**src/rtl/spi_rx_word_packer_if.sv**
```systemverilog
// ---------------------------------------------------------------------------
// spi_rx_word_packer_if
//
// Bundles the two data paths of the receive word packer: the byte-wide
// receive FIFO it drains and the 32-bit word it offers to the AXI read-data
// register bank.
//
// Signals
//   fifo_data   8   FIFO head byte, valid while fifo_empty is low
//   fifo_empty  1   FIFO empty flag
//   fifo_count  9   FIFO occupancy
//   fifo_rd_en  1   FIFO pop, driven by the packer
//   word_data   32  packed word, driven by the packer
//   word_bytes  3   number of valid bytes in word_data (1..4)
//   word_valid  1   a word is being offered to the bus
//   word_ack    1   the bus has consumed the offered word
//
// Modports
//   master  the packer itself (pops the FIFO, offers words)
//   slave   the environment (FIFO plus register bank)
// ---------------------------------------------------------------------------
interface spi_rx_word_packer_if;

    logic [7:0]  fifo_data;
    logic        fifo_empty;
    logic [8:0]  fifo_count;
    logic        fifo_rd_en;
    logic [31:0] word_data;
    logic [2:0]  word_bytes;
    logic        word_valid;
    logic        word_ack;

    modport master (
        input  fifo_data,
        input  fifo_empty,
        input  fifo_count,
        input  word_ack,
        output fifo_rd_en,
        output word_data,
        output word_bytes,
        output word_valid
    );

    modport slave (
        output fifo_data,
        output fifo_empty,
        output fifo_count,
        output word_ack,
        input  fifo_rd_en,
        input  word_data,
        input  word_bytes,
        input  word_valid
    );

endinterface

```
**src/rtl/spi_rx_word_packer.sv**
```systemverilog
// ---------------------------------------------------------------------------
// spi_rx_word_packer
//
// Drains the 8-bit Quad-SPI receive FIFO and packs its bytes into 32-bit
// words for the AXI read-data register. The block owns the FIFO read-enable,
// emits partial words when flushed, and raises a level-sensitive
// FIFO-threshold interrupt.
//
// Parameters
//   LSB_FIRST       1: first byte lands in word_data[7:0]; 0: in [31:24]
//   TIMEOUT_CYCLES  idle cycles before an automatic partial flush
//                   (exists only when SPI_RX_TIMEOUT_EN is defined)
//
// Ports
//   clk           system clock, rising edge
//   reset         asynchronous, active-high reset
//   enable        drain enable
//   flush         single-cycle pulse: emit the held partial word
//   thresh        interrupt threshold, 0 disables the interrupt
//   bus           spi_rx_word_packer_if.master (FIFO side + word side)
//   irq_thresh    registered level: fifo_count >= thresh (thresh != 0)
//   busy          FSM not idle, or partial bytes are held
//   timeout_flag  sticky: an idle-timeout flush has occurred
//
// Build option
//   SPI_RX_TIMEOUT_EN  when defined, a partial word that sits with an empty
//                      FIFO for TIMEOUT_CYCLES cycles is flushed on its own
//                      and timeout_flag is set. When undefined no counter
//                      exists and timeout_flag is tied low.
// ---------------------------------------------------------------------------
module spi_rx_word_packer #(
    parameter bit LSB_FIRST = 1'b1
`ifdef SPI_RX_TIMEOUT_EN
    ,
    parameter int unsigned TIMEOUT_CYCLES = 256
`endif
) (
    input  logic                        clk,
    input  logic                        reset,
    input  logic                        enable,
    input  logic                        flush,
    input  logic [8:0]                  thresh,
    spi_rx_word_packer_if.master        bus,
    output logic                        irq_thresh,
    output logic                        busy,
    output logic                        timeout_flag
);

    typedef enum logic [1:0] {
        IDLE = 2'd0,
        READ = 2'd1,
        HOLD = 2'd2
    } state_t;

    state_t      state;
    state_t      state_next;
    logic [2:0]  byte_cnt;
    logic [31:0] word_reg;
    logic        flush_pending;
    logic        pop;
    logic        enter_hold;
    logic        flush_req;
    logic        pending_clear;
    logic [1:0]  lane_sel;
    logic        timeout_fire;

    // State register.
    always_ff @(posedge clk or posedge reset) begin
        if (reset) begin
            state <= IDLE;
        end else begin
            state <= state_next;
        end
    end

    // Next-state and pop decision. A word is closed either by the fourth pop
    // (same cycle, so the word is offered the cycle after the last pop) or by
    // a pending flush in a cycle where no pop happens. "No pop" covers both an
    // empty FIFO and a dropped enable, so held bytes can still be flushed out
    // while draining is paused.
    always_comb begin
        state_next = state;
        pop        = 1'b0;
        enter_hold = 1'b0;
        case (state)
            IDLE: begin
                if (enable && !bus.fifo_empty) begin
                    state_next = READ;
                end
            end
            READ: begin
                pop = !bus.fifo_empty && (byte_cnt < 3'd4) && enable;
                if (pop && (byte_cnt == 3'd3)) begin
                    state_next = HOLD;
                    enter_hold = 1'b1;
                end else if (!pop && flush_pending && (byte_cnt != 3'd0)) begin
                    state_next = HOLD;
                    enter_hold = 1'b1;
                end else if ((byte_cnt == 3'd0) && (!enable || bus.fifo_empty)) begin
                    state_next = IDLE;
                end
            end
            HOLD: begin
                if (bus.word_ack) begin
                    state_next = (enable && !bus.fifo_empty) ? READ : IDLE;
                end
            end
            default: begin
                state_next = IDLE;
            end
        endcase
    end

    // Byte lane for the next pop: lane k is counted from the bottom of the
    // word when LSB_FIRST is set, from the top otherwise.
    always_comb begin
        lane_sel = LSB_FIRST ? byte_cnt[1:0] : ~byte_cnt[1:0];
    end

    // Packing register. The word register is cleared when the word is
    // acknowledged so that lanes never written in the next word read as zero.
    always_ff @(posedge clk or posedge reset) begin
        if (reset) begin
            word_reg <= 32'h0000_0000;
            byte_cnt <= 3'd0;
        end else begin
            if (pop) begin
                word_reg[{lane_sel, 3'b000} +: 8] <= bus.fifo_data;
                byte_cnt                          <= byte_cnt + 3'd1;
            end
            if ((state == HOLD) && bus.word_ack) begin
                word_reg <= 32'h0000_0000;
                byte_cnt <= 3'd0;
            end
        end
    end

    // A flush request is remembered until a word is closed. With nothing held
    // and nothing left in the FIFO there is no word to close, so the request
    // is dropped instead of lingering and cutting a later word short.
    always_comb begin
        flush_req     = flush | timeout_fire;
        pending_clear = (byte_cnt == 3'd0) && bus.fifo_empty;
    end

    always_ff @(posedge clk or posedge reset) begin
        if (reset) begin
            flush_pending <= 1'b0;
        end else if (enter_hold || pending_clear) begin
            flush_pending <= 1'b0;
        end else if (flush_req) begin
            flush_pending <= 1'b1;
        end
    end

    // Threshold interrupt is a registered level that follows the occupancy.
    always_ff @(posedge clk or posedge reset) begin
        if (reset) begin
            irq_thresh <= 1'b0;
        end else begin
            irq_thresh <= (thresh != 9'd0) && (bus.fifo_count >= thresh);
        end
    end

`ifdef SPI_RX_TIMEOUT_EN
    localparam int unsigned TMO_W = $clog2(TIMEOUT_CYCLES + 1);
    localparam logic [TMO_W-1:0] TMO_LAST = TMO_W'(TIMEOUT_CYCLES - 1);
    localparam logic [TMO_W-1:0] TMO_MAX  = TMO_W'(TIMEOUT_CYCLES);

    logic [TMO_W-1:0] tmo_cnt;
    logic             tmo_counting;

    // The idle counter only runs while a partial word waits on an empty
    // FIFO. It saturates after firing so the timeout flush is a single pulse.
    always_comb begin
        tmo_counting = (state == READ) && (byte_cnt != 3'd0) && bus.fifo_empty;
        timeout_fire = tmo_counting && (tmo_cnt == TMO_LAST);
    end

    always_ff @(posedge clk or posedge reset) begin
        if (reset) begin
            tmo_cnt      <= '0;
            timeout_flag <= 1'b0;
        end else begin
            if (!tmo_counting) begin
                tmo_cnt <= '0;
            end else if (tmo_cnt != TMO_MAX) begin
                tmo_cnt <= tmo_cnt + TMO_W'(1);
            end
            if (timeout_fire) begin
                timeout_flag <= 1'b1;
            end
        end
    end
`else
    // Without the timeout option partial words leave only through flush.
    always_comb begin
        timeout_fire = 1'b0;
        timeout_flag = 1'b0;
    end
`endif

    // Output decode. Word outputs are zero outside HOLD; in HOLD byte_cnt
    // still holds the count of bytes packed, which is exactly word_bytes.
    always_comb begin
        bus.fifo_rd_en = pop;
        bus.word_valid = (state == HOLD);
        bus.word_data  = (state == HOLD) ? word_reg : 32'h0000_0000;
        bus.word_bytes = (state == HOLD) ? byte_cnt : 3'd0;
        busy           = (state != IDLE) || (byte_cnt != 3'd0);
    end

endmodule

```
**src/flat_wrapper.sv**
```systemverilog
// flat-port wrapper written by rule: the top's interface ports become plain ports
module spi_rx_word_packer_flat 
#(
    parameter bit LSB_FIRST = 1'b1

)
  (clk, reset, enable, flush, thresh, irq_thresh, busy, timeout_flag, bus_fifo_data, bus_fifo_empty, bus_fifo_count, bus_word_ack, bus_fifo_rd_en, bus_word_data, bus_word_bytes, bus_word_valid);
  spi_rx_word_packer_if bus_i ();
  input  logic clk;
  input  logic reset;
  input  logic enable;
  input  logic flush;
  input  logic [8:0] thresh;
  output logic irq_thresh;
  output logic busy;
  output logic timeout_flag;
  input wire logic [$bits(bus_i.fifo_data)-1:0] bus_fifo_data;
  input wire logic [$bits(bus_i.fifo_empty)-1:0] bus_fifo_empty;
  input wire logic [$bits(bus_i.fifo_count)-1:0] bus_fifo_count;
  input wire logic [$bits(bus_i.word_ack)-1:0] bus_word_ack;
  output wire logic [$bits(bus_i.fifo_rd_en)-1:0] bus_fifo_rd_en;
  output wire logic [$bits(bus_i.word_data)-1:0] bus_word_data;
  output wire logic [$bits(bus_i.word_bytes)-1:0] bus_word_bytes;
  output wire logic [$bits(bus_i.word_valid)-1:0] bus_word_valid;
  assign bus_i.fifo_data = bus_fifo_data;
  assign bus_i.fifo_empty = bus_fifo_empty;
  assign bus_i.fifo_count = bus_fifo_count;
  assign bus_i.word_ack = bus_word_ack;
  assign bus_fifo_rd_en = bus_i.fifo_rd_en;
  assign bus_word_data = bus_i.word_data;
  assign bus_word_bytes = bus_i.word_bytes;
  assign bus_word_valid = bus_i.word_valid;
  spi_rx_word_packer #(.LSB_FIRST(LSB_FIRST)) u_core (.clk(clk), .reset(reset), .enable(enable), .flush(flush), .thresh(thresh), .bus(bus_i), .irq_thresh(irq_thresh), .busy(busy), .timeout_flag(timeout_flag));
endmodule
```
**config.mk**
```make
export PLATFORM = ihp-sg13g2
export DESIGN_NAME = spi_rx_word_packer_flat
export DESIGN_NICKNAME = d
export VERILOG_FILES = /design/src/rtl/spi_rx_word_packer_if.sv /design/src/rtl/spi_rx_word_packer.sv /design/src/flat_wrapper.sv
export SDC_FILE = /design/constraint.sdc
export NUM_CORES = 1
export LEC_CHECK = 0
export BUFFER_PORTS_ARGS = -buffer_cell sg13g2_buf_4
export CAP_MARGIN = 15
export CORE_AREA = 25 25 109 112
export CTS_CLUSTER_SIZE = 4
export DETAILED_ROUTE_END_ITERATION = 16
export DIE_AREA = 0 0 134 137
export PLACE_DENSITY = 0.85
export SLEW_MARGIN = 20
export SYNTH_ARGS = -nofsm -noshare
export SYNTH_HDL_FRONTEND = slang
export SYNTH_SLANG_ARGS = --single-unit
```
**constraint.sdc**
```tcl
create_clock -name clk -period 3.05 [get_ports clk]
set_input_delay 0.61 -clock clk [delete_from_list [all_inputs] [get_ports clk]]
set_output_delay 0.61 -clock clk [all_outputs]
set_load 0.03 [all_outputs]
```
Word level (Yosys, flattened, before mapping)

Index checks and enable logic that the tools add are counted.
Widths: inputs -> output; s select.

Input bits: 32
Register bits after elaboration: 39
Output and inout port bits: 40
Logic and storage cells: 61

Reductions and logical operators: 24
Equal/unequal tests: 6
Shifts and indexed selects: 2
Muxes and demuxes: 20
Add/sub/neg operators: 2
Magnitude comparators: 2

Operators by type and width:

| cell                   | number |
|---|---|
| $mux 32                | 3 |
| $bwmux 32              | 1 |
| $shift 8x7->32 const A | 1 |
| $shiftx 8x7->32        | 1 |
| $logic_and 1x1->1      | 10 |
| $mux 2                 | 5 |
| $ge 9x9->1             | 1 |
| $mux 3                 | 3 |
| $reduce_bool 9->1      | 1 |
| $mux 1                 | 7 |
| $neg 5->7              | 1 |
| $pmux 2 s3             | 1 |
| $reduce_bool 2->1      | 3 |
| $ne 4x1->1 const B     | 1 |
| $add 3x1->3 const B    | 1 |
| $eq 3x2->1 const B     | 1 |
| $logic_not 1->1        | 3 |
| $logic_not 3->1        | 1 |
| $logic_or 1x1->1       | 3 |
| $lt 3x3->1 const B     | 1 |
| $reduce_and 3->1       | 1 |
| $reduce_bool 3->1      | 1 |
| $eq 2x1->1 const B     | 1 |
| $eq 2x2->1 const B     | 1 |
| other kinds (3)        | 3 |

Logic depth before layout (Yosys ltp)

Gate-level depths: netlist (run 1).

Word-level depth: 11
Mapped depth: 6
Depth with buffers taken out: 5

Least setup slack after synthesis (run 1)

No wires, ideal clock.

Kind: input to output
From: in bus_fifo_empty
To: out bus_fifo_rd_en
Setup slack: 1,359 ps
Path buffers: 0
Arrival time: 1,081 ps
Data required time: 2,440 ps
Stages on the path: 2
Cells stage by stage: nand2b_1 > nor4_2

Longest elaborated chain between the ends: 4

RTL lines:

| item                            | line                     | RTL |
|---|---|---|
| from (decl)                     | flat_wrapper.sv:18       | `input wire logic [$bits(bus_i.fifo_empty)-1:0] bus_fifo_empty;` |
| $logic_not 1->1                 | spi_rx_word_packer.sv:92 | `pop = !bus.fifo_empty && (byte_cnt < 3'd4) && enable;` |
| $logic_and 1x1->1 (2 in series) | spi_rx_word_packer.sv:92 |  |
| $mux 1                          | spi_rx_word_packer.sv:85 | `case (state)` |
| to (decl)                       | flat_wrapper.sv:21       | `output wire logic [$bits(bus_i.fifo_rd_en)-1:0] bus_fifo_rd_en;` |

No other way between the ends.

Final worst setup path (run 1)

From: reg u_core.state[1]
To: out bus_word_data[21]

Longest elaborated chain between the ends: 2

RTL lines:

| item                   | line                      | RTL |
|---|---|---|
| from (decl)            | spi_rx_word_packer.sv:55  | `state_t state;` |
| from (signal assigned) | spi_rx_word_packer.sv:72  | `state <= state_next;` |
| $eq 2x2->1             | spi_rx_word_packer.sv:208 | `bus.word_data = (state == HOLD) ? word_reg : 32'h0000_0000;` |
| $mux 32                | spi_rx_word_packer.sv:208 |  |
| to (decl)              | flat_wrapper.sv:22        | `output wire logic [$bits(bus_i.word_data)-1:0] bus_word_data;` |

No other way between the ends.

==> run metrics, run 1 <==
outcome=completed; width of the chip=134 µm; initial antenna violation count=0; pin count of the biggest net entering global routing=9; average wire per cell in the routed design=25.5 µm; number of global-route vias before repair=1897; global-route wire length before repair=13.3 mm; max-fanout violation count=0; area share of the leading cell type in the synthesized netlist=50.5%; Worst slew margin=87.9%; Clock Tree Buf Depth=2; worst hold slack=0.298 ns; number of diodes added for antenna fixing=0; share of post-route cells with drive strength above 1=26.1%; CP Data Arrival Time=1.40 ns; net count of the mapped netlist=288; Taps Inserted=0; list of cells traversed by the critical path=inv_1 -> nor2_2 -> buf_1 -> buf_1 -> buf_1 -> and2_1 -> buf_4; portion of the clock cycle consumed by the worst path in the final layout=66.0%; setup-violating endpoint count in the final report=0; Core Area=6950 µm²; worst slew pin tran=0.304 ns; total area of multi-input combinational cells=1710 µm²; global routing usage summed across all routing layers=6.60%; placed wire-length estimate after detailed placement=7.33 mm; Power, Total=1.69 mW; leakage power figure=158 nW; max-slew violations=0; floorplan die height=137 µm; growth of design area from synthesis to finish=31.1%; number of flip-flops in the largest register=32; number of H-tree branching levels=3; clock buffer count from CTS=9; top achievable clock speed=0.497 GHz; total routed wirelength=8.71 mm; maximum clock skew at final layout=0.00427 ns; largest stage delay on the critical path=0.23 ns; hold violation count in the final report=0; number of DRC violations after detailed routing=0; accumulated negative setup slack=0 ns; number of routed nets with antenna violations=0; register area=1910 µm²; number of flip-flops and latches in the synthesized netlist=39; PortBufs=70; mean instance size in the synthesized netlist=14.8 µm²; most used cell along the critical path=buf_1; count of mapped cells out of synthesis=256; highest ir drop seen on vdd=0.00415 V; number of setup buffers added after CTS=0; RSZ-0062 raised after global routing=no; top cell type by total area after synthesis=dfrbpq_1; Setup crit end kind=output pin; site row count=22; Critical Setup Path Class=flop to output pin; fraction of the yosys area taken by sequential cells=50.5%; TritonCTS clock tree=done; Pwr per Cell Area=340 nW/µm²; largest delay contributor family on the critical path=buffers and inverters; Slowest cell on crit path=dfrbpq_1; number of top-level pins=72; Post-CTS Resized=0; placed inst area=4830 µm²; Cell variety after synth=31; CTS Hold Buffers Added=0; startpoint type of the worst setup path=flop; fillcell total=335; number of warning messages in the yosys log=1; final instance area=4960 µm²; floorplan die area=18400 µm²; largest cells by area after synthesis=dfrbpq_1 50%, nand2_1 12%, a21oi_1 8.9%; via count=2007; Root Buffer=buf_4; Vias per Instance=5.89; final critical-path required period=2.01 ns; CTS sink cnt=39; final core utilization=71.5%; first-pass detailed-route iteration total=4; Remaining Overflow, GRT=0; maximum fanout along the worst path=8; clock latency reported for the late side of the worst-skew pair=0.22 ns; initial core utilization=54.5%; Clk pin slew, worst setup/hold paths=0.04 ns; Hold Path Class=flop to flop; placer's final routability congestion estimate=0.515; combined buffer and inverter count along the critical path=5; number of maximum-capacitance violations=0; final-stage net count=374; DRC marker count from the first detailed-route iteration=179; worst endpoint required time=2.44 ns; post-synthesis instance area=3790 µm²
==> worst min-delay path, cell delays in order, from the launching register on <==
cell      delay (ns)
dfrbpq_1        0.18
nand2_1         0.03
a21oi_1         0.05
==> final cells by class <==
type                       count  share of cell area (%)
multi-input combinational    193                    34.5
timing repair buffer          86                    22.8
inverter                      12                    1.32
sequential                    39                    38.5
clock buffer                   9                    2.63
tie                            1                   0.146
clock inverter                 1                   0.110
==> kinds of logic after synthesis <==
| group | Yosys count | synth area share (%) |
|---|---|---|
| AO/OA/AOI/OAI | 49 | 12.4 |
| buffers and inverters | 23 | 4.12 |
| other | 1 | 0.192 |
| AND/OR/NAND/NOR | 143 | 32.5 |
| flip-flops | 39 | 50.5 |
| XOR/XNOR | 1 | 0.383 |
==> stage by stage <==
stage / std cells / worst slack (ns)
2_1_floorplan: 256 / 1.36
3_3_place_gp: 331 / 1.20
3_5_place_dp: 331 / 1.19
5_1_grt: 341 / 0.861
6_report: 341 / 1.04
4_1_cts: 341 / 1.01
==> cells in the mapped netlist, drive strengths merged <==
master  number
a21o         2
xnor2        1
nor2        10
and2        37
nand4        1
nor3         3
inv         12
tielo        1
nand2b       7
o21ai        5
nor2b        6
a221oi       2
a22oi        3
nand2       67
nand3        2
buf         11
nor4         4
or2          2
dfrbpq      39
or4          2
a21oi       37
and4         1
nand3b       1
==> placed cells by master (no fill, tap or decap), drive strengths merged, types with 2 or more instances in the layout <==
cell type and count:
a21o 2, a21oi 37, a221oi 2, a22oi 3, and2 37, buf 95, dfrbpq 39, inv 13
nand2 67, nand2b 7, nand3 2, nor2 10, nor2b 6, nor3 3, nor4 4, o21ai 5
or2 2, or4 2
==> metal layers <==
layer	vias up	GRT usage, %	wire length (µm)
Metal2	890	18.0	4760
Metal1	1048	-	-
Metal3	65	9.23	3550
Metal5	-	0	36
Metal4	4	0	365
==> worst paths after layout <==
kind / from / end / slack (ns) / depth (start not counted)
worst min register to register: u_core.word_reg[11] / u_core.word_reg[11] / 0.30 / 2
min in group asynchronous: reset / u_core.irq_thresh / 0.72 / 2
worst max register to register: u_core.state[1] / u_core.word_reg[20] / 1.65 / 7
max in group asynchronous: reset / u_core.word_reg[22] / 1.78 / 4
worst max-delay path: u_core.state[1] / bus_word_data[21] / 1.04 / 7
worst min-delay path: u_core.word_reg[11] / u_core.word_reg[11] / 0.30 / 2
==> power breakdown <==
group / switching [mW] / internal [mW] / total (mW)
sequential: 0.0780 / 0.966 / 1.04
clock: 0.110 / 0.109 / 0.219
combinational: 0.242 / 0.186 / 0.428
total: 0.429 / 1.26 / 1.69
Power figures use the tool's default switching activity.
==> run 2: changes to the inputs <==
- CORE_AREA: 25 25 109 112 -> 25 25 116 119
- DIE_AREA: 0 0 134 137 -> 0 0 141 144
- PLACE_DENSITY: 0.85 -> 0.77
- clock period: 3.05 -> 1.8 ns (I/O delays scaled with it)
==> run 2 against run 1 <==
Compared with the run above:
- design area grew 0.44%
- critical path depth shrank 1
- global-route usage shrank 0.67 points
- largest power group unchanged
- highest routed layer is now Metal4
- setup slack lost 0.89 ns
==> run metrics, run 2 (synthesis results as in run 1) <==
maximum clock skew at final layout=0.00652 ns; launch instance of the worst register-to-register path=u_core.state[1]; final core utilization=60.9%; setup-violating endpoint count in the final report=0; Slowest cell on crit path=dfrbpq_1; number of setup buffers added after CTS=0; number of flip-flops in the largest register=32; post-route setup slack=0.153 ns; global routing Metal3 resource utilization=9.86%; number of H-tree branching levels=3; Post-CTS Resized=0; first-pass detailed-route iteration total=4; number of DRC violations after detailed routing=0; placer's final routability congestion estimate=0.577; DRC marker count from the first detailed-route iteration=103; Critical Setup Path Class=flop to output pin; placed wire-length estimate after detailed placement=7.30 mm; final instance area=4990 µm²; flop2flop setup slack=0.49 ns; Vias per Instance=5.69; pin count of the biggest net entering global routing=9; site row count=24; CTS sink cnt=39; CP endpoint=bus_word_data[20]; combinational cell fraction of total power=25.3%; TritonCTS clock tree=done; Clk pin slew, worst setup/hold paths=0.04 ns; placed inst area=4850 µm²; clock buffer count from CTS=9; leakage power figure=231 nW; Sw Ratio=25.3%; number of top-level pins=72; final critical-path required period=1.65 ns; number of maximum-capacitance violations=0; DR WL Metal3=4.14 mm; initial antenna violation count=0; routing usage on Metal2=14.1%; most used cell along the critical path=buf_4; Metal4 wire length=127 µm; Core Area=8190 µm²; most used cells in the layout excluding fill and tap cells=80 x buf_4, 65 x nand2_1, 39 x dfrbpq_1; Worst slew margin=86.6%; busiest layer in global routing=Metal2; Reg power frac=61.6%; top achievable clock speed=0.607 GHz; Remaining Overflow, GRT=0; growth of design area from synthesis to finish=31.7%; global routing usage summed across all routing layers=5.93%; maximum fanout along the worst path=8; Clock Tree Buf Depth=2; accumulated negative setup slack=0 ns; Placed Cells=333; list of cells traversed by the critical path=inv_1 -> nor2_2 -> buf_4 -> buf_1 -> and2_1 -> buf_4; Place WS=0.344 ns; number of routed nets with antenna violations=0; startpoint type of the worst setup path=flop; worst slew pin tran=0.336 ns; highest ir drop seen on vdd=0.00586 V; total routed wirelength=8.69 mm; Stages on worst setup path=6; P_sw=0.726 mW; average wire per cell in the routed design=25.3 µm; launch point of the worst path=u_core.state[1]; floorplan die height=144 µm; Setup crit end kind=output pin; Metal4 Resource Use GR=0.133%; total routed wire length on the Metal2 layer=4.42 mm; Hold Path Class=input port to flop; number of global-route vias before repair=1976; most common library cell in the layout ignoring fill and taps=buf_4; width of the chip=141 µm; outcome=completed; max-fanout violation count=0; clock power share=13.1%; worst endpoint required time=1.44 ns; RSZ-0062 raised after global routing=no; internal cell power=2.14 mW; largest stage delay on the critical path=0.23 ns; final standard cell count with taps included and fillers excluded=343; Pwr per Cell Area=575 nW/µm²; number of diodes added for antenna fixing=0; final-stage net count=376; PortBufs=70; combined buffer and inverter count along the critical path=4; max-slew violations=0; floorplan die area=20300 µm²; portion of the clock cycle consumed by the worst path in the final layout=91.5%; clock latency reported for the late side of the worst-skew pair=0.23 ns; initial core utilization=46.3%; Power, Total=2.87 mW; Root Buffer=buf_4; global-route wire length before repair=13.3 mm; Register-to-Register Path Depth=7; largest delay contributor family on the critical path=buffers and inverters; hold violation count in the final report=0; Taps Inserted=0; fillcell total=451; via count=1952; endpoint of the lowest-slack register-to-register path=u_core.word_reg[19]; share of post-route cells with drive strength above 1=26.2%; worst hold slack=0.294 ns; CTS Hold Buffers Added=0; CP Data Arrival Time=1.29 ns
-- run 2: worst min-delay path by stage --
stage,startpoint,to,slack [ns],cells past startpoint
6_report,bus_word_ack,u_core.state[1],0.29,2
4_1_cts,bus_word_ack,u_core.state[1],0.30,2
5_1_grt,bus_word_ack,u_core.state[1],0.28,2
2_1_floorplan,u_core.word_reg[13],u_core.word_reg[13],0.27,2
3_5_place_dp,u_core.word_reg[12],u_core.word_reg[12],0.29,2
3_3_place_gp,u_core.word_reg[17],u_core.word_reg[17],0.29,2
-- run 2: layout make-up --
class,instances,area [µm²],area share [%]
Clock buffer,9,131,2.62
Clock inverter,1,5.44,0.109
Inverter,12,65.3,1.31
Multi-Input combinational cell,193,1710,34.4
Sequential cell,39,1910,38.3
Tie cell,1,7.26,0.146
Timing Repair Buffer,88,1150,23.1
-- run 2: power groups by stage --
stage / combinational (mW) / sequential [mW] / clock (mW)
floorplan: 0.475 / 1.74 / 0
global placement: 0.705 / 1.78 / 0
detailed placement: 0.725 / 1.78 / 0
CTS: 0.728 / 1.77 / 0.379
global route: 0.802 / 1.80 / 0.415
finish: 0.726 / 1.77 / 0.376
-- run 2: per-layer routing --
| metal | share of wire [%] | up-vias |
|---|---|---|
| Metal2 | 51 | 880 |
| Metal3 | 48 | 27 |
| Metal5 | 0 | - |
| Metal1 | - | 1045 |
| Metal4 | 1.5 | 0 |
